==> config.mk <==
export PLATFORM = asap7
export DESIGN_NAME = sumador_acumulador_flat
export DESIGN_NICKNAME = d
export VERILOG_FILES = /design/src/rtl/sumador_acumulador_if.sv /design/src/rtl/sumador_acumulador.sv /design/src/flat_wrapper.sv
export SDC_FILE = /design/constraint.sdc
export NUM_CORES = 1
export LEC_CHECK = 0
export ABC_AREA = 1
export BUFFER_PORTS_ARGS = -buffer_cell BUFx2_ASAP7_75t_R
export CORE_AREA = 1 1 8.1 8.3
export CORNER = TC
export CTS_BUF_LIST = BUFx8_ASAP7_75t_R
export DETAILED_ROUTE_END_ITERATION = 10
export DIE_AREA = 0 0 9.1 9.3
export PLACE_DENSITY = 0.83
export SLEW_MARGIN = 20
export SYNTH_ARGS = -nofsm -noshare
export SYNTH_HDL_FRONTEND = slang
export SYNTH_SLANG_ARGS = --single-unit
==> constraint.sdc <==
# times in ps, capacitances in fF
create_clock -name clk -period 670 [get_ports clk]
set_input_delay 0 -clock clk [delete_from_list [all_inputs] [get_ports clk]]
set_output_delay 0 -clock clk [all_outputs]
set_load 0.5 [all_outputs]
==> src/rtl/sumador_acumulador_if.sv <==
// Bundle between the pipelined adder, the accumulator stage and its consumer.
// Carries the sample stream (no backpressure) and the valid/ready result port.
// master = the side that drives samples and acc_ready; slave = the accumulator.
interface sumador_acumulador_if #(
    parameter int DATA_W = 4,
    parameter int ACC_W  = 8
);
    logic              in_valid;
    logic [DATA_W-1:0] sum30_dd;
    logic [DATA_W-1:0] idx_dd;
    logic              flush;
    logic              acc_ready;
    logic              acc_valid;
    logic [ACC_W-1:0]  acc_data_out;
    logic [DATA_W-1:0] acc_idx_out;
    logic [3:0]        acc_cnt_out;
    logic              err_overrun;
    logic              acc_sat;

    modport master (
        output in_valid, sum30_dd, idx_dd, flush, acc_ready,
        input  acc_valid, acc_data_out, acc_idx_out, acc_cnt_out, err_overrun, acc_sat
    );

    modport slave (
        input  in_valid, sum30_dd, idx_dd, flush, acc_ready,
        output acc_valid, acc_data_out, acc_idx_out, acc_cnt_out, err_overrun, acc_sat
    );
endinterface

==> src/rtl/sumador_acumulador.sv <==
// Accumulates WINDOW adder sums (or fewer on flush) into one registered total; SUM_ACC_SAT_EN selects clamping.
// Latency: result visible one edge after the closing sample.
// Input never stalls; a result closing while the output is held and not ready is dropped, err_overrun sticks.
module sumador_acumulador #(
    parameter int DATA_W = 4,
    parameter int ACC_W  = 8,
    parameter int WINDOW = 4
) (
    input  logic                 clk,
    input  logic                 reset_L,
    sumador_acumulador_if.slave  bus
);

    typedef enum logic {IDLE, ACC} state_t;

    state_t            state;
    logic [3:0]        cnt;
    logic [ACC_W-1:0]  acc;
    logic              acc_clamped;
    logic [DATA_W-1:0] last_idx;

    logic              res_valid;
    logic [ACC_W-1:0]  res_data;
    logic [DATA_W-1:0] res_idx;
    logic [3:0]        res_cnt;
    logic              res_sat;
    logic              overrun;

    logic [ACC_W-1:0]  sum_next;
    logic              clamp_next;
    logic [4:0]        cnt_inc;
    logic              close;
    logic              slot_free;
    logic [ACC_W-1:0]  tot_data;
    logic [3:0]        tot_cnt;
    logic [DATA_W-1:0] tot_idx;
    logic              tot_sat;

`ifdef SUM_ACC_SAT_EN
    logic [ACC_W:0]    sum_wide;

    // Saturating add: once the window has clamped it stays at the ceiling.
    always_comb begin
        sum_wide   = {1'b0, acc} + {1'b0, ACC_W'(bus.sum30_dd)};
        clamp_next = acc_clamped | sum_wide[ACC_W];
        sum_next   = clamp_next ? {ACC_W{1'b1}} : sum_wide[ACC_W-1:0];
    end
`else
    // Plain modulo add; the clamp flag never sets in this build.
    always_comb begin
        sum_next   = acc + ACC_W'(bus.sum30_dd);
        clamp_next = 1'b0;
    end
`endif

    // Window-close decision and the result that would be loaded on this edge.
    always_comb begin
        cnt_inc   = {1'b0, cnt} + 5'd1;
        close     = bus.in_valid ? ((cnt_inc == 5'(WINDOW)) || bus.flush)
                                 : (bus.flush && (state == ACC));
        slot_free = !res_valid || bus.acc_ready;
        tot_data  = bus.in_valid ? sum_next      : acc;
        tot_cnt   = bus.in_valid ? cnt_inc[3:0]  : cnt;
        tot_idx   = bus.in_valid ? bus.idx_dd    : last_idx;
        tot_sat   = bus.in_valid ? clamp_next    : acc_clamped;
    end

    // Window FSM plus the registered result slot and its handshake.
    always_ff @(posedge clk or negedge reset_L) begin
        if (!reset_L) begin
            state       <= IDLE;
            cnt         <= '0;
            acc         <= '0;
            acc_clamped <= 1'b0;
            last_idx    <= '0;
            res_valid   <= 1'b0;
            res_data    <= '0;
            res_idx     <= '0;
            res_cnt     <= '0;
            res_sat     <= 1'b0;
            overrun     <= 1'b0;
        end else begin
            if (close) begin
                state       <= IDLE;
                cnt         <= '0;
                acc         <= '0;
                acc_clamped <= 1'b0;
            end else if (bus.in_valid) begin
                state       <= ACC;
                cnt         <= cnt_inc[3:0];
                acc         <= sum_next;
                acc_clamped <= clamp_next;
            end

            if (bus.in_valid) begin
                last_idx <= bus.idx_dd;
            end

            // A consume on the same edge frees the slot for the new result.
            if (close && slot_free) begin
                res_valid <= 1'b1;
                res_data  <= tot_data;
                res_idx   <= tot_idx;
                res_cnt   <= tot_cnt;
                res_sat   <= tot_sat;
            end else begin
                if (close) begin
                    overrun <= 1'b1;
                end
                if (res_valid && bus.acc_ready) begin
                    res_valid <= 1'b0;
                end
            end
        end
    end

    assign bus.acc_valid    = res_valid;
    assign bus.acc_data_out = res_data;
    assign bus.acc_idx_out  = res_idx;
    assign bus.acc_cnt_out  = res_cnt;
    assign bus.err_overrun  = overrun;
    assign bus.acc_sat      = res_sat;

endmodule

==> src/flat_wrapper.sv <==
// flat-port wrapper written by rule: the top's interface ports become plain ports
module sumador_acumulador_flat 
#(
    parameter int DATA_W = 4,
    parameter int ACC_W  = 8,
    parameter int WINDOW = 4
)
  (clk, reset_L, bus_in_valid, bus_sum30_dd, bus_idx_dd, bus_flush, bus_acc_ready, bus_acc_valid, bus_acc_data_out, bus_acc_idx_out, bus_acc_cnt_out, bus_err_overrun, bus_acc_sat);
  sumador_acumulador_if #(.DATA_W(DATA_W), .ACC_W(ACC_W)) bus_i ();
  input  logic clk;
  input  logic reset_L;
  input wire logic [$bits(bus_i.in_valid)-1:0] bus_in_valid;
  input wire logic [$bits(bus_i.sum30_dd)-1:0] bus_sum30_dd;
  input wire logic [$bits(bus_i.idx_dd)-1:0] bus_idx_dd;
  input wire logic [$bits(bus_i.flush)-1:0] bus_flush;
  input wire logic [$bits(bus_i.acc_ready)-1:0] bus_acc_ready;
  output wire logic [$bits(bus_i.acc_valid)-1:0] bus_acc_valid;
  output wire logic [$bits(bus_i.acc_data_out)-1:0] bus_acc_data_out;
  output wire logic [$bits(bus_i.acc_idx_out)-1:0] bus_acc_idx_out;
  output wire logic [$bits(bus_i.acc_cnt_out)-1:0] bus_acc_cnt_out;
  output wire logic [$bits(bus_i.err_overrun)-1:0] bus_err_overrun;
  output wire logic [$bits(bus_i.acc_sat)-1:0] bus_acc_sat;
  assign bus_i.in_valid = bus_in_valid;
  assign bus_i.sum30_dd = bus_sum30_dd;
  assign bus_i.idx_dd = bus_idx_dd;
  assign bus_i.flush = bus_flush;
  assign bus_i.acc_ready = bus_acc_ready;
  assign bus_acc_valid = bus_i.acc_valid;
  assign bus_acc_data_out = bus_i.acc_data_out;
  assign bus_acc_idx_out = bus_i.acc_idx_out;
  assign bus_acc_cnt_out = bus_i.acc_cnt_out;
  assign bus_err_overrun = bus_i.err_overrun;
  assign bus_acc_sat = bus_i.acc_sat;
  sumador_acumulador #(.DATA_W(DATA_W), .ACC_W(ACC_W), .WINDOW(WINDOW)) u_core (.clk(clk), .reset_L(reset_L), .bus(bus_i));
endmodule
==> asap7_excerpts/config.mk <==
# Some lines of asap7/config.mk
# The design's config.mk overrides what is set with ?=.
export DONT_USE_CELLS          = *x1p*_ASAP7* *xp*_ASAP7*
export DONT_USE_CELLS          += SDF* ICG*
export IO_PLACER_H             ?= M4
export IO_PLACER_V             ?= M5
export MIN_ROUTING_LAYER       ?= M2
export MIN_CLK_ROUTING_LAYER   ?= M4
export MAX_ROUTING_LAYER       ?= M7
==> asap7_excerpts/tech.lef <==
# Some lines of asap7/lef/asap7_tech_1x_201209.lef
LAYER M2
  TYPE ROUTING ;
  DIRECTION HORIZONTAL ;
  WIDTH 0.018 ;
  PITCH 0.045 0.036 ;
END M2
LAYER M3
  TYPE ROUTING ;
  DIRECTION VERTICAL ;
  PITCH 0.036 ;
  WIDTH 0.018 ;
END M3
LAYER M4
  TYPE ROUTING ;
  DIRECTION HORIZONTAL ;
  PITCH 0.048 ;
  WIDTH 0.024 ;
END M4
LAYER M5
  TYPE ROUTING ;
  DIRECTION VERTICAL ;
  PITCH 0.048 ;
  WIDTH 0.024 ;
END M5
LAYER M6
  TYPE ROUTING ;
  DIRECTION HORIZONTAL ;
  PITCH 0.064 ;
  WIDTH 0.032 ;
END M6
LAYER M7
  TYPE ROUTING ;
  DIRECTION VERTICAL ;
  PITCH 0.064 ;
  WIDTH 0.032 ;
  TYPE ROUTING ;
  DIRECTION VERTICAL ;
END M7
# Some lines of asap7/lef/asap7sc7p5t_28_R_1x_220121a.lef
SITE asap7sc7p5t
  CLASS CORE ;
  SIZE 0.054 BY 0.270 ;
END asap7sc7p5t
==> asap7_excerpts/setRC.tcl <==
# Some lines of asap7/setRC.tcl
# Resistance in kohm and capacitance in fF, per um of wire. Final timing uses extracted values instead.
set_layer_rc -layer M2 -resistance 4.62311E-02 -capacitance 1.84542E-01
set_layer_rc -layer M3 -resistance 3.63251E-02 -capacitance 1.53955E-01
set_layer_rc -layer M4 -resistance 2.03083E-02 -capacitance 1.89434E-01
set_layer_rc -layer M5 -resistance 1.93005E-02 -capacitance 1.71593E-01
set_layer_rc -layer M6 -resistance 1.18619E-02 -capacitance 1.76146E-01
set_layer_rc -layer M7 -resistance 1.25311E-02 -capacitance 1.47030E-01
set_wire_rc -signal -resistance 3.23151E-02 -capacitance 1.73323E-01
set_wire_rc -clock -resistance 5.13971E-02 -capacitance 1.44549E-01
==> asap7_excerpts/cells.lib <==
/* An excerpt, not the whole library; the values are those that the flow read. Cells: for some kinds
   of gate, the type with the most instances after synthesis of run 1. It also covers part of the
   worst setup path after layout of run 1. Some of that path's arcs have their delay table, with
   only the index points near the path's slews and loads. Of an arc's conditions, only those that
   set its delay on the path are kept. Units and nominal conditions, the same in each file, are
   given once. Everything else is left out. */
/* asap7/lib/NLDM/asap7sc7p5t_AO_RVT_TT_nldm_211120.lib.gz */
library (asap7sc7p5t_AO_RVT_TT_nldm_211120) {
  delay_model : table_lookup;
  capacitive_load_unit (1,ff);
  leakage_power_unit : "1pW";
  time_unit : "1ps";
  voltage_unit : "1V";
  nom_temperature : 25;
  nom_voltage : 0.7;
  operating_conditions (PVT_0P7V_25C) {
    process : 1;
    temperature : 25;
    voltage : 0.7;
  }
  lu_table_template (delay_template_7x7_x1) {
    variable_1 : input_net_transition;
    variable_2 : total_output_net_capacitance;
  }
  cell (AO21x1_ASAP7_75t_R) {
    area : 0.08748;
    pin (Y) {
      direction : output;
      function : "(A1 * A2) + (B)";
      max_capacitance : 46.08;
      timing () {
        related_pin : "B";
        timing_sense : positive_unate;
        timing_type : combinational;
        when : "(!A1 * A2)";
        cell_rise (delay_template_7x7_x1) {
          index_1 ("10, 20, 40");
          index_2 ("0.72, 1.44, 2.88");
          values ( \
            "15.5146, 18.6053, 24.4576", \
            "18.483, 21.5831, 27.4473", \
            "22.6296, 25.7789, 31.7062" \
          );
        }
      }
    }
    pin (A1) {
      direction : input;
      capacitance : 0.556025;
      rise_capacitance : 0.556025;
      fall_capacitance : 0.547479;
    }
    pin (A2) {
      direction : input;
      capacitance : 0.57002;
      rise_capacitance : 0.57002;
      fall_capacitance : 0.56961;
    }
    pin (B) {
      direction : input;
      capacitance : 0.570737;
      rise_capacitance : 0.56451;
      fall_capacitance : 0.570737;
    }
  }
}
/* asap7/lib/NLDM/asap7sc7p5t_INVBUF_RVT_TT_nldm_220122.lib.gz */
library (asap7sc7p5t_INVBUF_RVT_TT_nldm_211120) {
  lu_table_template (delay_template_7x7_x1) {
    variable_1 : input_net_transition;
    variable_2 : total_output_net_capacitance;
  }
  cell (INVx1_ASAP7_75t_R) {
    area : 0.04374;
    leakage_power () {
      value : 51.1588;
    }
    pin (Y) {
      direction : output;
      function : "!A";
      max_capacitance : 46.08;
    }
    pin (A) {
      direction : input;
      capacitance : 0.619928;
      rise_capacitance : 0.619928;
      fall_capacitance : 0.619647;
    }
  }
  cell (INVx8_ASAP7_75t_R) {
    area : 0.1458;
    pin (Y) {
      direction : output;
      function : "!A";
      max_capacitance : 368.64;
      timing () {
        related_pin : "A";
        timing_sense : negative_unate;
        timing_type : combinational;
        cell_fall (delay_template_7x7_x1) {
          index_1 ("40, 80");
          index_2 ("11.52, 23.04, 46.08");
          values ( \
            "17.6664, 24.704, 35.2353", \
            "23.3935, 33.096, 47.3367" \
          );
        }
      }
    }
    pin (A) {
      direction : input;
      capacitance : 4.61057;
      rise_capacitance : 4.61057;
      fall_capacitance : 4.60787;
    }
  }
}
/* asap7/lib/NLDM/asap7sc7p5t_OA_RVT_TT_nldm_211120.lib.gz */
library (asap7sc7p5t_OA_RVT_TT_nldm_211120) {
  lu_table_template (delay_template_7x7_x1) {
    variable_1 : input_net_transition;
    variable_2 : total_output_net_capacitance;
  }
  cell (OAI21x1_ASAP7_75t_R) {
    area : 0.11664;
    pin (Y) {
      direction : output;
      function : "(!A1 * !A2) + (!B)";
      max_capacitance : 46.08;
      timing () {
        related_pin : "A2";
        timing_sense : negative_unate;
        timing_type : combinational;
        cell_rise (delay_template_7x7_x1) {
          index_1 ("5, 10, 20, 40");
          index_2 ("11.52, 23.04");
          values ( \
            "52.2451, 96.7766", \
            "53.6559, 98.1501", \
            "56.3046, 100.952", \
            "61.8334, 106.403" \
          );
        }
      }
    }
    pin (A1) {
      direction : input;
      capacitance : 1.1124;
      rise_capacitance : 1.1124;
      fall_capacitance : 1.09705;
    }
    pin (A2) {
      direction : input;
      capacitance : 0.952497;
      rise_capacitance : 0.952497;
      fall_capacitance : 0.952422;
    }
    pin (B) {
      direction : input;
      capacitance : 1.25069;
      rise_capacitance : 1.24855;
      fall_capacitance : 1.25069;
    }
  }
}
/* asap7/lib/NLDM/asap7sc7p5t_SEQ_RVT_TT_nldm_220123.lib */
library (asap7sc7p5t_SEQ_RVT_TT_nldm_220123) {
  lu_table_template (delay_template_7x7) {
    variable_1 : input_net_transition;
    variable_2 : total_output_net_capacitance;
  }
  cell (DFFASRHQNx1_ASAP7_75t_R) {
    area : 0.37908;
    leakage_power () {
      value : 288.555;
    }
    pin (QN) {
      direction : output;
      function : "IQN";
      max_capacitance : 46.08;
      timing () {
        related_pin : "CLK";
        timing_sense : non_unate;
        timing_type : rising_edge;
        cell_fall (delay_template_7x7) {
          index_1 ("10, 20, 40");
          index_2 ("0.72, 1.44, 2.88");
          values ( \
            "54.0278, 59.8579, 68.9454", \
            "57.3852, 63.2169, 72.3062", \
            "63.0432, 68.8819, 77.9739" \
          );
        }
      }
    }
    pin (CLK) {
      direction : input;
      capacitance : 0.462899;
      rise_capacitance : 0.462899;
      fall_capacitance : 0.461096;
    }
    pin (D) {
      direction : input;
      capacitance : 0.561679;
      rise_capacitance : 0.561679;
      fall_capacitance : 0.558755;
    }
    pin (RESETN) {
      direction : input;
      capacitance : 0.73979;
      rise_capacitance : 0.73979;
      fall_capacitance : 0.737324;
    }
    pin (SETN) {
      direction : input;
      capacitance : 1.07945;
      rise_capacitance : 1.07724;
      fall_capacitance : 1.07945;
    }
    ff (IQN,IQNN) {
      clear : "!SETN";
      clocked_on : "CLK";
      next_state : "!D";
      preset : "!RESETN";
    }
  }
}
/* asap7/lib/NLDM/asap7sc7p5t_SIMPLE_RVT_TT_nldm_211120.lib.gz */
library (asap7sc7p5t_SIMPLE_RVT_TT_nldm_211120) {
  lu_table_template (delay_template_7x7_x1) {
    variable_1 : input_net_transition;
    variable_2 : total_output_net_capacitance;
  }
  cell (AND2x4_ASAP7_75t_R) {
    area : 0.1458;
    pin (Y) {
      direction : output;
      function : "(A * B)";
      max_capacitance : 184.32;
      timing () {
        related_pin : "B";
        timing_sense : positive_unate;
        timing_type : combinational;
        cell_rise (delay_template_7x7_x1) {
          index_1 ("160, 320");
          index_2 ("11.52, 23.04");
          values ( \
            "53.5716, 65.3114", \
            "64.5998, 76.3532" \
          );
        }
      }
    }
    pin (A) {
      direction : input;
      capacitance : 1.02282;
      rise_capacitance : 1.02282;
      fall_capacitance : 1.00014;
    }
    pin (B) {
      direction : input;
      capacitance : 0.986417;
      rise_capacitance : 0.98545;
      fall_capacitance : 0.986417;
    }
  }
  cell (NAND2x1_ASAP7_75t_R) {
    area : 0.08748;
    leakage_power () {
      value : 91.2355;
    }
    pin (Y) {
      direction : output;
      function : "(!A) + (!B)";
      max_capacitance : 46.08;
    }
    pin (A) {
      direction : input;
      capacitance : 0.990183;
      rise_capacitance : 0.990183;
      fall_capacitance : 0.953971;
    }
    pin (B) {
      direction : input;
      capacitance : 0.990331;
      rise_capacitance : 0.988843;
      fall_capacitance : 0.990331;
    }
  }
  cell (NOR2x1_ASAP7_75t_R) {
    area : 0.08748;
    leakage_power () {
      value : 82.0628;
    }
    pin (Y) {
      direction : output;
      function : "(!A * !B)";
      max_capacitance : 46.08;
    }
    pin (A) {
      direction : input;
      capacitance : 1.00136;
      rise_capacitance : 0.963743;
      fall_capacitance : 1.00136;
    }
    pin (B) {
      direction : input;
      capacitance : 1.01718;
      rise_capacitance : 1.01718;
      fall_capacitance : 1.01471;
    }
  }
  cell (NOR2x2_ASAP7_75t_R) {
    area : 0.1458;
    pin (Y) {
      direction : output;
      function : "(!A * !B)";
      max_capacitance : 92.16;
      timing () {
        related_pin : "B";
        timing_sense : negative_unate;
        timing_type : combinational;
        cell_rise (delay_template_7x7_x1) {
          index_1 ("20, 40, 80");
          index_2 ("1.44, 2.88, 5.76");
          values ( \
            "12.4282, 16.01, 21.7877", \
            "15.8227, 20.4957, 27.949", \
            "20.1114, 26.5314, 36.6688" \
          );
        }
      }
    }
    pin (A) {
      direction : input;
      capacitance : 1.93079;
      rise_capacitance : 1.86264;
      fall_capacitance : 1.93079;
    }
    pin (B) {
      direction : input;
      capacitance : 2.05083;
      rise_capacitance : 2.05083;
      fall_capacitance : 2.04352;
    }
  }
}
[Yosys cells after proc, flatten, opt, wreduce, memory -nomap -nowiden]
Index checks and enable logic that the tools add are counted.
Operators by class
  reduce and logical (&&, ||, !) cells: 9
  equality and inequality tests: 1
  $add $sub $neg: 2
  multiplexer cells: 12
  bitwise operators: 1
Operators by type and width (count)
  $mux W8: 2
  $mux W4: 3
  $add A8 B4 Y8: 1
  $mux W1: 7
  $add A4 B1 Y5 const B: 1
  $eq A5 B3 Y1 const B: 1
  $reduce_bool A2 Y1: 2
  $logic_and A1 B1 Y1: 3
  $logic_or A1 B1 Y1: 2
  $reduce_and A2 Y1: 1
  $logic_not A1 Y1: 1
  $not A1 Y1: 1
Word-level totals
  bits of input ports: 13
  bits in registers: 37
  word-level logic and storage cells: 36
  output and inout port bits: 19

[Longest topological paths before layout]
Gate-level depths: netlist of run 1.
  depth after elaboration: 7
  gate-level depth with buffers: 9

[Least setup slack after synthesis of run 1]
No wires, ideal clock.
  path kind: register to register
  start point: reg u_core.acc[1]
  end point: reg u_core.res_data[6], in the netlist u_core.bus.acc_data_out[6]
  clock period less this slack: 239.1 ps
  required time: 647.1 ps
  arrival: 216.1 ps
  path slack: 430.9 ps
  cell stages (with the launch flop): 8
  path through: DFFASRHQNx1 > INVx2 > FAx1 > NOR2x1 > OAI21x1 > NOR2x1 > XOR2x2 > AOI21x1
Between the ends
  word-level cells in the longest chain between the ends: 2
Ends and longest elaborated chain
  start: declaration: line sumador_acumulador.sv:18  | logic [ACC_W-1:0] acc;
  start signal: assignment: line sumador_acumulador.sv:91  | acc <= sum_next;
  $add A8 B4 Y8: line sumador_acumulador.sv:51  | sum_next = acc + ACC_W'(bus.sum30_dd);
  $mux W8: line sumador_acumulador.sv:62  | tot_data = bus.in_valid ? sum_next : acc;
  end signal: assignment: line sumador_acumulador.sv:102  | res_data <= tot_data;
  end: declaration: line sumador_acumulador.sv:23  | logic [ACC_W-1:0] res_data;
No other way between the ends.
A chain may end at the register's enable or synchronous reset.

[Worst setup path after layout of run 1]
  start point: reg u_core.cnt[0]
  end point: reg u_core.res_data[1], in the netlist u_core.bus.acc_data_out[1]
Between the ends
  word-level cells in the longest chain between the ends: 5
Ends and longest elaborated chain
  start: declaration: line sumador_acumulador.sv:17  | logic [3:0] cnt;
  start signal: assignment: line sumador_acumulador.sv:90  | cnt <= cnt_inc[3:0];
  $add A4 B1 Y5: line sumador_acumulador.sv:58  | cnt_inc = {1'b0, cnt} + 5'd1;
  $eq A5 B3 Y1: line sumador_acumulador.sv:59  | close = bus.in_valid ? ((cnt_inc == 5'(WINDOW)) || bus.flush)
  $logic_or A1 B1 Y1: line sumador_acumulador.sv:59
  $mux W1: line sumador_acumulador.sv:59
  $logic_and A1 B1 Y1: line sumador_acumulador.sv:100  | if (close && slot_free) begin
No other way between the ends.

[Use of the excerpt's cells after synthesis of run 1]
Instances and area
  INVx1: count 42, total area 1.837 um^2
  DFFASRHQNx1: count 37, total area 14.026 um^2
  NOR2x1: count 36, total area 3.149 um^2
  NAND2x1: count 16, total area 1.400 um^2
  AO21x1: count 11, total area 0.962 um^2
  OAI21x1: count 6, total area 0.700 um^2
  AND2x4: count 1, total area 0.146 um^2
  INVx8: count 1, total area 0.146 um^2
  NOR2x2: count 1, total area 0.146 um^2
  types not in the excerpt (18): count 55, total area 6.707 um^2
  total: count 206, total area 29.218 um^2

[Worst setup path after layout of run 1, arc by arc]
Loads are pin plus wire capacitance. Wire resistance can move a delay away from a plain table lookup.
Launch
  path kind: register to register
  clock arrival at the launching flip-flop: 46.9 ps
Arc by arc
  DFFASRHQNx1: pins CLK to QN, edge in and out rise to fall, input wire delay 0.0 ps, input transition 15.1 ps, output load 1.85 fF, arc delay 64.1 ps
  INVx1: pins A to Y, edge in and out fall to rise, input wire delay 0.1 ps, input transition 31.3 ps, output load 2.18 fF, arc delay 21.7 ps
  NAND2x2: pins B to Y, edge in and out rise to fall, input wire delay 0.2 ps, input transition 26.9 ps, output load 3.80 fF, arc delay 16.1 ps
  NOR2x2: pins B to Y, edge in and out fall to rise, input wire delay 0.2 ps, input transition 22.4 ps, output load 2.05 fF, arc delay 14.4 ps
  NAND2x1: pins B to Y, edge in and out rise to fall, input wire delay 0.1 ps, input transition 18.8 ps, output load 1.03 fF, arc delay 11.1 ps
  OAI21x1: pins A2 to Y, edge in and out fall to rise, input wire delay 0.1 ps, input transition 13.6 ps, output load 19.58 fF, arc delay 83.7 ps
  AND2x4: pins B to Y, edge in and out rise to rise, input wire delay 2.7 ps, input transition 183.6 ps, output load 16.25 fF, arc delay 59.5 ps
  INVx8: pins A to Y, edge in and out rise to fall, input wire delay 0.8 ps, input transition 44.4 ps, output load 15.29 fF, arc delay 19.1 ps
  NOR2x1: pins B to Y, edge in and out fall to rise, input wire delay 4.4 ps, input transition 29.8 ps, output load 0.72 fF, arc delay 13.9 ps
  AO21x1: pins B to Y, edge in and out rise to rise, input wire delay 0.1 ps, input transition 16.2 ps, output load 0.66 fF, arc delay 17.1 ps
At the end point
  arrival: 376.4 ps
  required time: 699.0 ps
  path slack: 322.6 ps

==> impl_metrics.py, run 1 <==
metrics = {
    "finish": {
        "layout_commonest_cell": "BUFx2",
        "antennaDiodeCount": 0,
        "final_cell_mix": "BUFx2 (44), INVx1 (43), DFFASRHQNx1 (37), TIEHIx1 (37), NOR2x1 (36)",
        "utilization_pct": 71.49,
        "drive_gt1_share_pct": 29.51,
        "fin_nets": 301,
        "area_growth_pct": 21.51,
        "design_area_um2": 35.50,
        "fin_cells": 340,
    },
    "die": {
        "io_pins": 32,
        "row_count": 26,
        "initial_core_util_pct": 58.84,
        "fp.dieH_um": 9.300,
        "dieArea_um2": 84.63,
        "core_um2": 49.66,
        "die_x_um": 9.100,
    },
    "timing": {
        "hold_violations": 0,
        "fin_skew_ps": 2.329,
        "slew_headroom_pct": 42.57,
        "tightest_slew_ps": 183.8,
        "fin_crit_ps": 347.4,
        "setup_viol": 0,
        "rsz0062_at_grt": "no",
        "timing.hold.ws_ps": 0.8035,
        "setup-tns-final_ps": 0,
        "fmax_mhz": 2878,
        "period_share_pct": 51.85,
        "slew_violations": 0,
    },
    "routing": {
        "drt_first_iter_violations": 29,
        "ant_nets": 0,
        "route.m3.wl_um": 208,
        "vias": 1848,
        "routed_wl_um": 439,
        "drc": 0,
        "drt_pre_antenna_iters": 3,
        "via_per_inst": 5.435,
        "wire_per_inst_um": 1.291,
        "dr_wl_m4_um": 44,
        "wirelength_m2_um": 166,
    },
    "worst_setup_path": {
        "worstRegToRegCells": 9,
        "path_class": "reg -> reg",
        "start_kind": "register",
        "required_ps": 699,
        "crit_arrival_ps": 376,
        "end_kind": "register",
        "path_max_fanout": 20,
    },
    "clocking": {
        "clock-root-buffer": "BUFx8",
        "cts_tree": "built",
        "cts_inserted_buffers": 5,
        "cts_buffer_depth": 2,
        "clkLatencyLatePin_ps": 47,
        "htreeDepth": 2,
        "cts.sinks": 37,
        "clk_pin_slew_ps": 15,
    },
    "worst_hold_path": {
        "hold_depth": 2,
        "hp-class": "in -> reg",
    },
    "placed_design": {
        "hpwl_um": 334.6,
        "portBuffers": 31,
        "dpl-instance-area_um2": 33.52,
        "place_congestion": 0.5009,
        "dpl.cell_count": 319,
    },
    "logic_synthesis": {
        "synth.avg_cell_area_um2": 0.1418,
        "syn_area_um2": 29.22,
        "syn_inst": 206,
        "ys_ff_latch": 37,
        "ys_warn_count": 1,
        "ys_seq_area_share_pct": 48.00,
        "synth_cell_type_count": 27,
    },
    "power": {
        "pwr_density_cell_nw_per_um2": 5718,
        "power_leakage_nw": 22.52,
        "max-vdd-ir-drop_mv": 1.372,
    },
    "run": {
        "cap_violations": 0,
    },
    "grt": {
        "grt_pass1_vias": 1718,
        "overflow": 0,
        "grt_pass1_wl_um": 744,
        "grt.total_usage_pct": 6.984,
        "grt_max_degree": 34,
    },
    "outcome": {
        "status": "finished clean",
    },
}
[critical path, cell delays in order (launching register included)]
cell	delay, ps
DFFASRHQNx1	64
INVx1	22
NAND2x2	16
NOR2x2	14
NAND2x1	11
OAI21x1	84
AND2x4	60
INVx8	19
NOR2x1	14
AO21x1	17
[metal layers]
| layer | track usage [%] | part of all wire (%) | vias to the layer above |
|---|---|---|---|
| M1 | - | - | 735 |
| M2 | 16.43 | 38 | 995 |
| M3 | 12.91 | 47 | 94 |
| M4 | 2.364 | 10 | 24 |
| M5 | 2.803 | 4.3 | 0 |
| M6 | 0 | 0 | 0 |
| M7 | 0 | 0 | - |
[stage by stage]
stage / power (mW) / worst slack, ps
2_1_floorplan: 0.1399 / 430.9
3_3_place_gp: 0.1546 / 340.3
3_5_place_dp: 0.1557 / 331.0
4_1_cts: 0.2044 / 328.5
5_1_grt: 0.2106 / 313.4
6_report: 0.2030 / 322.6
[synthesized netlist by cell type]
master        n  area (um2)
AND2x2        4      0.3499
AND2x4        1      0.1458
AND3x1        5      0.4374
AO21x1       11      0.9623
AO21x2        9      0.9185
AOI21x1       8      0.9331
AOI22x1       1      0.1458
BUFx12f       2      0.5249
BUFx3         1     0.08748
BUFx6f        3      0.4374
DFFASRHQNx1  37       14.03
FAx1          1      0.2041
INVx1        42       1.837
INVx2         1     0.05832
INVx3         1     0.07290
INVx8         1      0.1458
NAND2x1      16       1.400
NAND2x2       1      0.1458
NAND3x1       1      0.1604
NOR2x1       36       3.149
NOR2x2        1      0.1458
OA21x2        4      0.4082
OAI21x1       6      0.6998
OR2x2         1     0.08748
OR3x1         1     0.08748
TIEHIx1       1     0.04374
XOR2x2       10       1.604
[worst paths after layout]
kind,slack (ps),end,start
worst max register to register,323,u_core.bus.acc_data_out[1],u_core.cnt[0]
worst min register to register,66,u_core.last_idx[2],u_core.last_idx[2]
worst min-delay path,0.8,u_core.state,bus_in_valid
min in group asynchronous,9,u_core.acc[1],reset_L
max in group asynchronous,600,u_core.bus.acc_data_out[1],reset_L
worst max-delay path,323,u_core.bus.acc_data_out[1],u_core.cnt[0]
[power breakdown]
| part | internal (mW) | switching [mW] |
|---|---|---|
| clock network | 0.0264 | 0.0211 |
| registers | 0.0727 | 0.00729 |
| logic | 0.0355 | 0.0400 |
| total | 0.135 | 0.0684 |
[timing repair]
| item | in CTS | in global routing |
|---|---|---|
| gates resized for setup | 0 | 0 |
| setup endpoints to repair | 0 | 0 |
| hold buffers | 13 | 0 |
| endpoints found under the hold margin | 44 | 0 |
| setup buffers | 0 | 0 |
[cells by family (layout without fill, tap and decap cells)]
family	Yosys count	in the layout	share of synthesized area, %
other cells	1	37	0.1497
compound gates	39	39	13.92
xor+xnor	10	10	5.489
simple gates	67	67	20.91
fa+ha+maj	1	1	0.6986
flops	37	37	48.00
buf+inv	51	97	10.83
[cell type report]
cell class                 count  area [um2]
clock buffer                   5      0.8748
clock inverter                 3      0.1604
fill                         276       14.16
inverter                      45       2.114
multi-input combinational    117       11.98
sequential                    37       14.03
tap                           52       1.516
tie                           37       1.618
timing repair buffer          44       3.208
[flip-flops by register name, indices dropped and copies added (netlist names), 4 cells and up]
signal / cells
u_core.cnt: 4
u_core.bus.acc_idx_out: 4
u_core.last_idx: 4
u_core.acc: 8
u_core.bus.acc_cnt_out: 4
u_core.bus.acc_data_out: 8
Power figures use the tool's default switching activity.
==> run 2: changes to the inputs <==
--- a/config.mk
+++ b/config.mk
@@ -5,14 +5,14 @@
 export SDC_FILE = /design/constraint.sdc
 export NUM_CORES = 1
 export LEC_CHECK = 0
-export ABC_AREA = 1
+export ABC_AREA = 0
 export BUFFER_PORTS_ARGS = -buffer_cell BUFx2_ASAP7_75t_R
-export CORE_AREA = 1 1 8.1 8.3
+export CORE_AREA = 1 1 7.9 8.1
 export CORNER = TC
 export CTS_BUF_LIST = BUFx8_ASAP7_75t_R
 export DETAILED_ROUTE_END_ITERATION = 10
-export DIE_AREA = 0 0 9.1 9.3
-export PLACE_DENSITY = 0.83
+export DIE_AREA = 0 0 8.9 9.1
+export PLACE_DENSITY = 0.82
 export SLEW_MARGIN = 20
 export SYNTH_ARGS = -nofsm -noshare
 export SYNTH_HDL_FRONTEND = slang
==> constraint.sdc (replaced) <==
# times in ps, capacitances in fF
create_clock -name clk -period 345 [get_ports clk]
set_input_delay 0 -clock clk [delete_from_list [all_inputs] [get_ports clk]]
set_output_delay 0 -clock clk [all_outputs]
set_load 0.5 [all_outputs]
==> run 2 against run 1 <==
Compared with the run above: clock skew is 0.38 ps lower; routed wire length is 1.1% lower; highest routed layer unchanged; combinational power is 63% higher; via count decreased by 4.5%; sequential share of layout area rose by 1.4 points; non-clock buffer count grew 6.
==> impl_metrics.py, run 2 <==
metrics = {
    "outcome": {
        "status": "finished clean",
    },
    "placed_design": {
        "dpl-instance-area_um2": 31.80,
        "dpl.cell_count": 292,
        "hpwl_um": 300.6,
        "place_congestion": 0.4898,
        "portBuffers": 31,
    },
    "worst_setup_path": {
        "path_class": "reg -> reg",
        "end_kind": "register",
        "path_max_fanout": 17,
        "start_kind": "register",
        "required_ps": 386,
        "crit_arrival_ps": 330,
    },
    "logic_synthesis": {
        "synth_fa_ha_area_share_pct": 0.7572,
        "synth_comb_area_leader": "simple AND/OR/NAND/NOR gates",
        "ys_seq_area_share_pct": 52.03,
        "syn_area_um2": 26.96,
        "ys_ff_latch": 37,
        "synth_cell_type_count": 26,
        "ys_warn_count": 1,
        "synth.avg_cell_area_um2": 0.1514,
        "synth_xor_area_share_pct": 6.544,
        "synth-async-reset-ratio_pct": 100.0,
        "synth_compound_area_share_pct": 14.39,
        "synth.top_cells.by_count": "DFFASRHQNx1 (37), AND2x2 (33), INVx1 (29), AO21x2 (14), XNOR2x2 (10)",
        "yosysTopAreaCellShare_pct": 52.03,
        "synth_top_area_cell": "DFFASRHQNx1",
        "synth.most_common_cell": "DFFASRHQNx1",
        "synthTopCellsByArea": "DFFASRHQNx1 (52%), AND2x2 (11%), XNOR2x2 (5.9%)",
        "syn_inst": 178,
        "synthFlopType": "DFFASRHQNx1",
        "synth-simple-area-share_pct": 18.77,
    },
    "finish": {
        "fin_nets": 279,
        "drive_gt1_share_pct": 50.38,
        "layout_commonest_cell": "BUFx2",
        "final_cell_mix": "BUFx2 (49), DFFASRHQNx1 (37), TIEHIx1 (37)",
        "fin_cells": 318,
        "design_area_um2": 34.28,
        "area_growth_pct": 27.15,
        "fillers": 253,
        "antennaDiodeCount": 0,
    },
    "clocking": {
        "cts.sinks": 37,
        "clkLatencyLatePin_ps": 47,
        "htreeDepth": 2,
        "clk_pin_slew_ps": 15,
        "cts_setup_buffers": 0,
        "cts_buffer_depth": 2,
        "cts_inserted_buffers": 5,
        "cts_tree": "built",
        "clock-root-buffer": "BUFx8",
    },
    "die": {
        "core_um2": 48.14,
        "io_pins": 32,
        "initial_core_util_pct": 56.00,
        "row_count": 26,
        "dieArea_um2": 80.99,
        "fp.dieH_um": 9.100,
        "die_x_um": 8.900,
    },
    "timing": {
        "fin_skew_ps": 1.948,
        "period_share_pct": 83.54,
        "tightest_slew_ps": 124.9,
        "setup_viol": 0,
        "slew_headroom_pct": 60.97,
        "fin_crit_ps": 288.2,
        "setup-tns-final_ps": 0,
        "hold_violations": 0,
        "slew_violations": 0,
        "fmax_mhz": 3470,
        "rsz0062_at_grt": "no",
    },
    "power": {
        "power_leakage_nw": 24.23,
        "max-vdd-ir-drop_mv": 2.747,
        "pwr_density_cell_nw_per_um2": 10740,
    },
    "grt": {
        "grt_pass1_vias": 1726,
        "grt_max_degree": 30,
        "overflow": 0,
        "grt_pass1_wl_um": 730,
        "grt.total_usage_pct": 7.280,
    },
    "routing": {
        "drc": 0,
        "vias": 1765,
        "routed_wl_um": 434,
        "via_per_inst": 5.550,
        "drt_pre_antenna_iters": 2,
        "drt_first_iter_violations": 23,
        "ant_nets": 0,
        "wire_per_inst_um": 1.365,
    },
    "worst_hold_path": {
        "hp-class": "in -> reg",
    },
    "run": {
        "cap_violations": 0,
    },
}
run 2: cell count changes in the layout (fill, tap and decap cells not counted), moves of 7 or more:
cell / change
AO21x1: -7
XNOR2x2: +10
AOI21x1: -8
AND2x2: +29
NOR2x1: -34
NAND2x1: -7
XOR2x2: -9
INVx1: -13
run 2: logic make-up after synthesis:
kind of cell / Yosys count
DFF: 37
buffers and inverters: 37
other: 1
and+or+nand+nor: 56
adders and majority gates: 1
AOI/OAI and AO/OA: 35
xor gates and xnor gates: 11
run 2: critical path: stages (launching register included):
cell	delay (ps)
DFFASRHQNx1	70
OR3x2	48
OA21x2	48
OR2x2	52
AND2x2	32
AO21x2	25
run 2: layer usage:
layer	track usage [%]	routed length, um
M3	14.73	214
M4	3.340	44
M6	0	0
M2	14.57	152
M7	0	0
M5	3.101	22
run 2: what timing repair did:
item                      CTS  global route
hold buffers               18             0
gates resized for setup     0             0
hold endpoints to repair   48             0
run 2: cell type report:
| class | count | area [um2] | share of cell area [%] |
|---|---|---|---|
| Clock buffer | 6 | 1.050 | 3.063 |
| Clock inverter | 2 | 0.1166 | 0.3403 |
| Inverter | 31 | 1.385 | 4.041 |
| Multi-Input combinational cell | 103 | 10.91 | 31.82 |
| Sequential cell | 37 | 14.03 | 40.92 |
| Tap cell | 52 | 1.516 | 4.424 |
| Tie cell | 37 | 1.618 | 4.721 |
| Timing Repair Buffer | 50 | 3.660 | 10.68 |
run 2: per-stage QoR:
stage	utilization [%]	power [mW]	hold WS (ps)	setup slack [ps]
after global placement	66.05	0.2623	28.67	68.81
after global routing	71.20	0.3806	11.13	51.18
after floorplan	-	0.2361	-21.16	80.18
final	71.20	0.3681	11.41	56.78
after CTS	71.20	0.3700	10.92	60.57
after detailed placement	66.05	0.2639	28.54	62.95
run 2: power by group:
| part | total (mW) | leakage [nW] | switching, mW | internal [mW] |
|---|---|---|---|---|
| logic | 0.123 | 16.7 | 0.0555 | 0.0675 |
| clock network | 0.103 | 1.53 | 0.0425 | 0.0606 |
| registers | 0.142 | 5.99 | 0.0115 | 0.130 |
run 2: final timing paths:
| check | endpoint | slack [ps] | from | depth (start not counted) |
|---|---|---|---|---|
| hold reg to reg | u_core.bus.err_overrun | 55 | u_core.bus.err_overrun | 1 |
| setup / recovery | u_core.bus.acc_data_out[7] | 57 | u_core.cnt[0] | 5 |
| min in group asynchronous | u_core.acc[2] | 16 | reset_L | 5 |
| hold / removal | u_core.last_idx[2] | 11 | bus_idx_dd[2] | 4 |
| max in group asynchronous | u_core.acc_clamped | 279 | reset_L | 5 |
| setup reg to reg | u_core.bus.acc_data_out[7] | 57 | u_core.cnt[0] | 5 |
==> run 3: changes to the inputs <==
--- a/config.mk
+++ b/config.mk
@@ -5,14 +5,14 @@
 export SDC_FILE = /design/constraint.sdc
 export NUM_CORES = 1
 export LEC_CHECK = 0
-export ABC_AREA = 0
+export ABC_AREA = 1
 export BUFFER_PORTS_ARGS = -buffer_cell BUFx2_ASAP7_75t_R
-export CORE_AREA = 1 1 7.9 8.1
+export CORE_AREA = 1 1 8.6 8.8
 export CORNER = TC
 export CTS_BUF_LIST = BUFx8_ASAP7_75t_R
 export DETAILED_ROUTE_END_ITERATION = 10
-export DIE_AREA = 0 0 8.9 9.1
-export PLACE_DENSITY = 0.82
+export DIE_AREA = 0 0 9.6 9.8
+export PLACE_DENSITY = 0.77
 export SLEW_MARGIN = 20
 export SYNTH_ARGS = -nofsm -noshare
 export SYNTH_HDL_FRONTEND = slang
==> constraint.sdc (replaced) <==
# times in ps, capacitances in fF
create_clock -name clk -period 252 [get_ports clk]
set_input_delay 0 -clock clk [delete_from_list [all_inputs] [get_ports clk]]
set_output_delay 0 -clock clk [all_outputs]
set_load 0.5 [all_outputs]
==> run 3 against run 2 <==
Compared with the run above: non-clock buffer count up 10; clock power up 36%; largest cell class unchanged; die area up 16%; critical path type unchanged.
==> impl_metrics.py, run 3 (synthesis gave the netlist of run 1 again) <==
metrics = {
    "clocking": {
        "cts_buffer_depth": 2,
        "cts_inserted_buffers": 5,
        "clock-root-buffer": "BUFx8",
        "cts_tree": "built",
        "htreeDepth": 2,
        "clkLatencyLatePin_ps": 48,
        "clk_pin_slew_ps": 16,
        "cts.sinks": 37,
    },
    "worst_setup_path": {
        "cp_top_family": "simple AND/OR/NAND/NOR gates",
        "cpPeakStageDelay_ps": 66,
        "path_buf_inv": 2,
        "r2r_start": "u_core.cnt[0]",
        "reg2reg_to": "u_core.bus.acc_cnt_out[0]",
        "crit_arrival_ps": 273,
        "worstRegToRegCells": 9,
        "required_ps": 282,
        "path_class": "reg -> reg",
        "rrSetupSlack_ps": 9,
        "end_kind": "register",
        "path_max_fanout": 18,
        "slowest_stage": "DFFASRHQNx1",
        "cp_cell_sequence": "INVx2 > NAND2x2 > NOR2x2 > NAND2x1 > OAI21x1 > AND2x6 > INVx8 > NOR2x1 > AO21x2",
        "start_kind": "register",
    },
    "die": {
        "die_x_um": 9.600,
        "fp.dieH_um": 9.800,
        "core_um2": 57.15,
        "dieArea_um2": 94.08,
        "initial_core_util_pct": 51.12,
        "io_pins": 32,
        "row_count": 28,
    },
    "timing": {
        "timing.hold.ws_ps": 0.7015,
        "setup_viol": 0,
        "fmax_mhz": 4115,
        "fin_crit_ps": 243.0,
        "slew_violations": 0,
        "fin_skew_ps": 2.943,
        "period_share_pct": 96.43,
        "slew_headroom_pct": 63.73,
        "tightest_slew_ps": 116.1,
        "hold_violations": 0,
        "setup_slack_ps": 8.990,
    },
    "routing": {
        "vias": 1995,
        "wire_per_inst_um": 1.407,
        "drt_pre_antenna_iters": 2,
        "dr_wl_m4_um": 53,
        "drc": 0,
        "wirelength_m2_um": 179,
        "drt_first_iter_violations": 18,
        "ant_nets": 0,
        "via_per_inst": 5.526,
        "route.m3.wl_um": 251,
        "routed_wl_um": 508,
    },
    "grt": {
        "grt_max_degree": 27,
        "grt_pass1_vias": 1799,
        "overflow": 0,
        "grt.total_usage_pct": 6.891,
        "grt_pass1_wl_um": 814,
    },
    "finish": {
        "antennaDiodeCount": 0,
        "layout_commonest_cell": "BUFx2",
        "drive_gt1_share_pct": 34.75,
        "fin_cells": 361,
        "fin_nets": 318,
        "area_growth_pct": 28.19,
        "final_cell_mix": "BUFx2 (43), INVx1 (40), DFFASRHQNx1 (37), TIEHIx1 (37), NOR2x1 (36)",
    },
    "run": {
        "cap_violations": 0,
    },
    "power": {
        "max-vdd-ir-drop_mv": 4.397,
        "p_seq_share_pct": 36.9,
        "switching_share_pct": 34.43,
        "internal_power_mw": 0.3773,
        "comb_power_share_pct": 38.8,
        "power_leakage_nw": 25.13,
        "switching_power_mw": 0.1981,
        "pwr-share-clk_pct": 24.3,
        "pwr_density_cell_nw_per_um2": 15360,
    },
    "placed_design": {
        "dpl.cell_count": 329,
        "hpwl_um": 361.1,
        "post-place-ws_ps": -1.763,
        "place_congestion": 0.5270,
        "portBuffers": 31,
    },
    "outcome": {
        "status": "finished clean",
    },
    "worst_hold_path": {
        "hp-class": "in -> async",
    },
}
-- run 3: changes by cell type in the layout (fill, tap and decap cells not counted), sizes merged, moves of 8 or more --
cell   previous run  this run
BUF              56        65
AND2             33         6
NAND2             9        17
NOR2              3        37
INV              33        48
XNOR2            10         0
XOR2              1        10
AOI21             0         8
-- run 3: worst max path at each step --
| stage | startpoint | endpoint | slack (ps) | depth (start not counted) |
|---|---|---|---|---|
| 2_1_floorplan | u_core.acc[1] | u_core.bus.acc_data_out[6] | 13 | 7 |
| 3_3_place_gp | u_core.cnt[0] | u_core.bus.acc_sat | 4 | 9 |
| 3_5_place_dp | u_core.cnt[0] | u_core.bus.acc_cnt_out[2] | -2 | 9 |
| 4_1_cts | u_core.cnt[0] | u_core.bus.acc_cnt_out[2] | 1 | 9 |
| 5_1_grt | u_core.cnt[0] | u_core.bus.acc_cnt_out[0] | -0.6 | 9 |
| 6_report | u_core.cnt[0] | u_core.bus.acc_cnt_out[0] | 9 | 9 |
-- run 3: area by class of cell --
class	instances	area [um2]
tie	37	1.618
sequential	37	14.03
timing repair buffer	60	4.680
inverter	45	2.143
fill	324	19.70
clock inverter	3	0.2624
clock buffer	5	0.8748
multi-input combinational	118	12.22
tap	56	1.633
-- run 3: per-stage QoR --
step           utilization, %  area, um2  total power, mW  setup TNS (ps)
3_3_place_gp            59.87      34.22           0.4183               0
5_1_grt                 65.54      37.46           0.5971         -0.5570
6_report                65.54      37.46           0.5754               0
3_5_place_dp            59.87      34.22           0.4216          -6.591
2_1_floorplan               -      30.79           0.3719               0
4_1_cts                 63.60      36.35           0.5654               0
-- run 3: worst min-delay path: cells and delay by family --
family / cells / cell delay [ps]
buf+inv: 4 / 78
-- run 3: repair_timing --
item,in CTS,in global routing
setup buffers,1,10
endpoints found under the setup margin,6,12
hold buffers,12,0
gates resized for setup,1,3
pin swaps,1,4
endpoints found under the hold margin,44,0
gates cloned,0,1
-- run 3: power by group through the flow --
stage | registers, mW | logic, mW | clock network [mW]
after floorplan | 0.214 | 0.158 | 0
after global placement | 0.215 | 0.204 | 0
after detailed placement | 0.216 | 0.206 | 0
after CTS | 0.213 | 0.211 | 0.142
after global routing | 0.214 | 0.236 | 0.147
final | 0.212 | 0.223 | 0.140
-- run 3: routing by layer --
metal / vias up / global-route usage, % / part of all wire, %
M1: 770 / - / -
M2: 1094 / 15.57 / 35
M3: 104 / 12.92 / 49
M4: 27 / 2.640 / 10
M5: 0 / 2.899 / 4.7
M6: 0 / 0 / 0
M7: - / 0 / 0
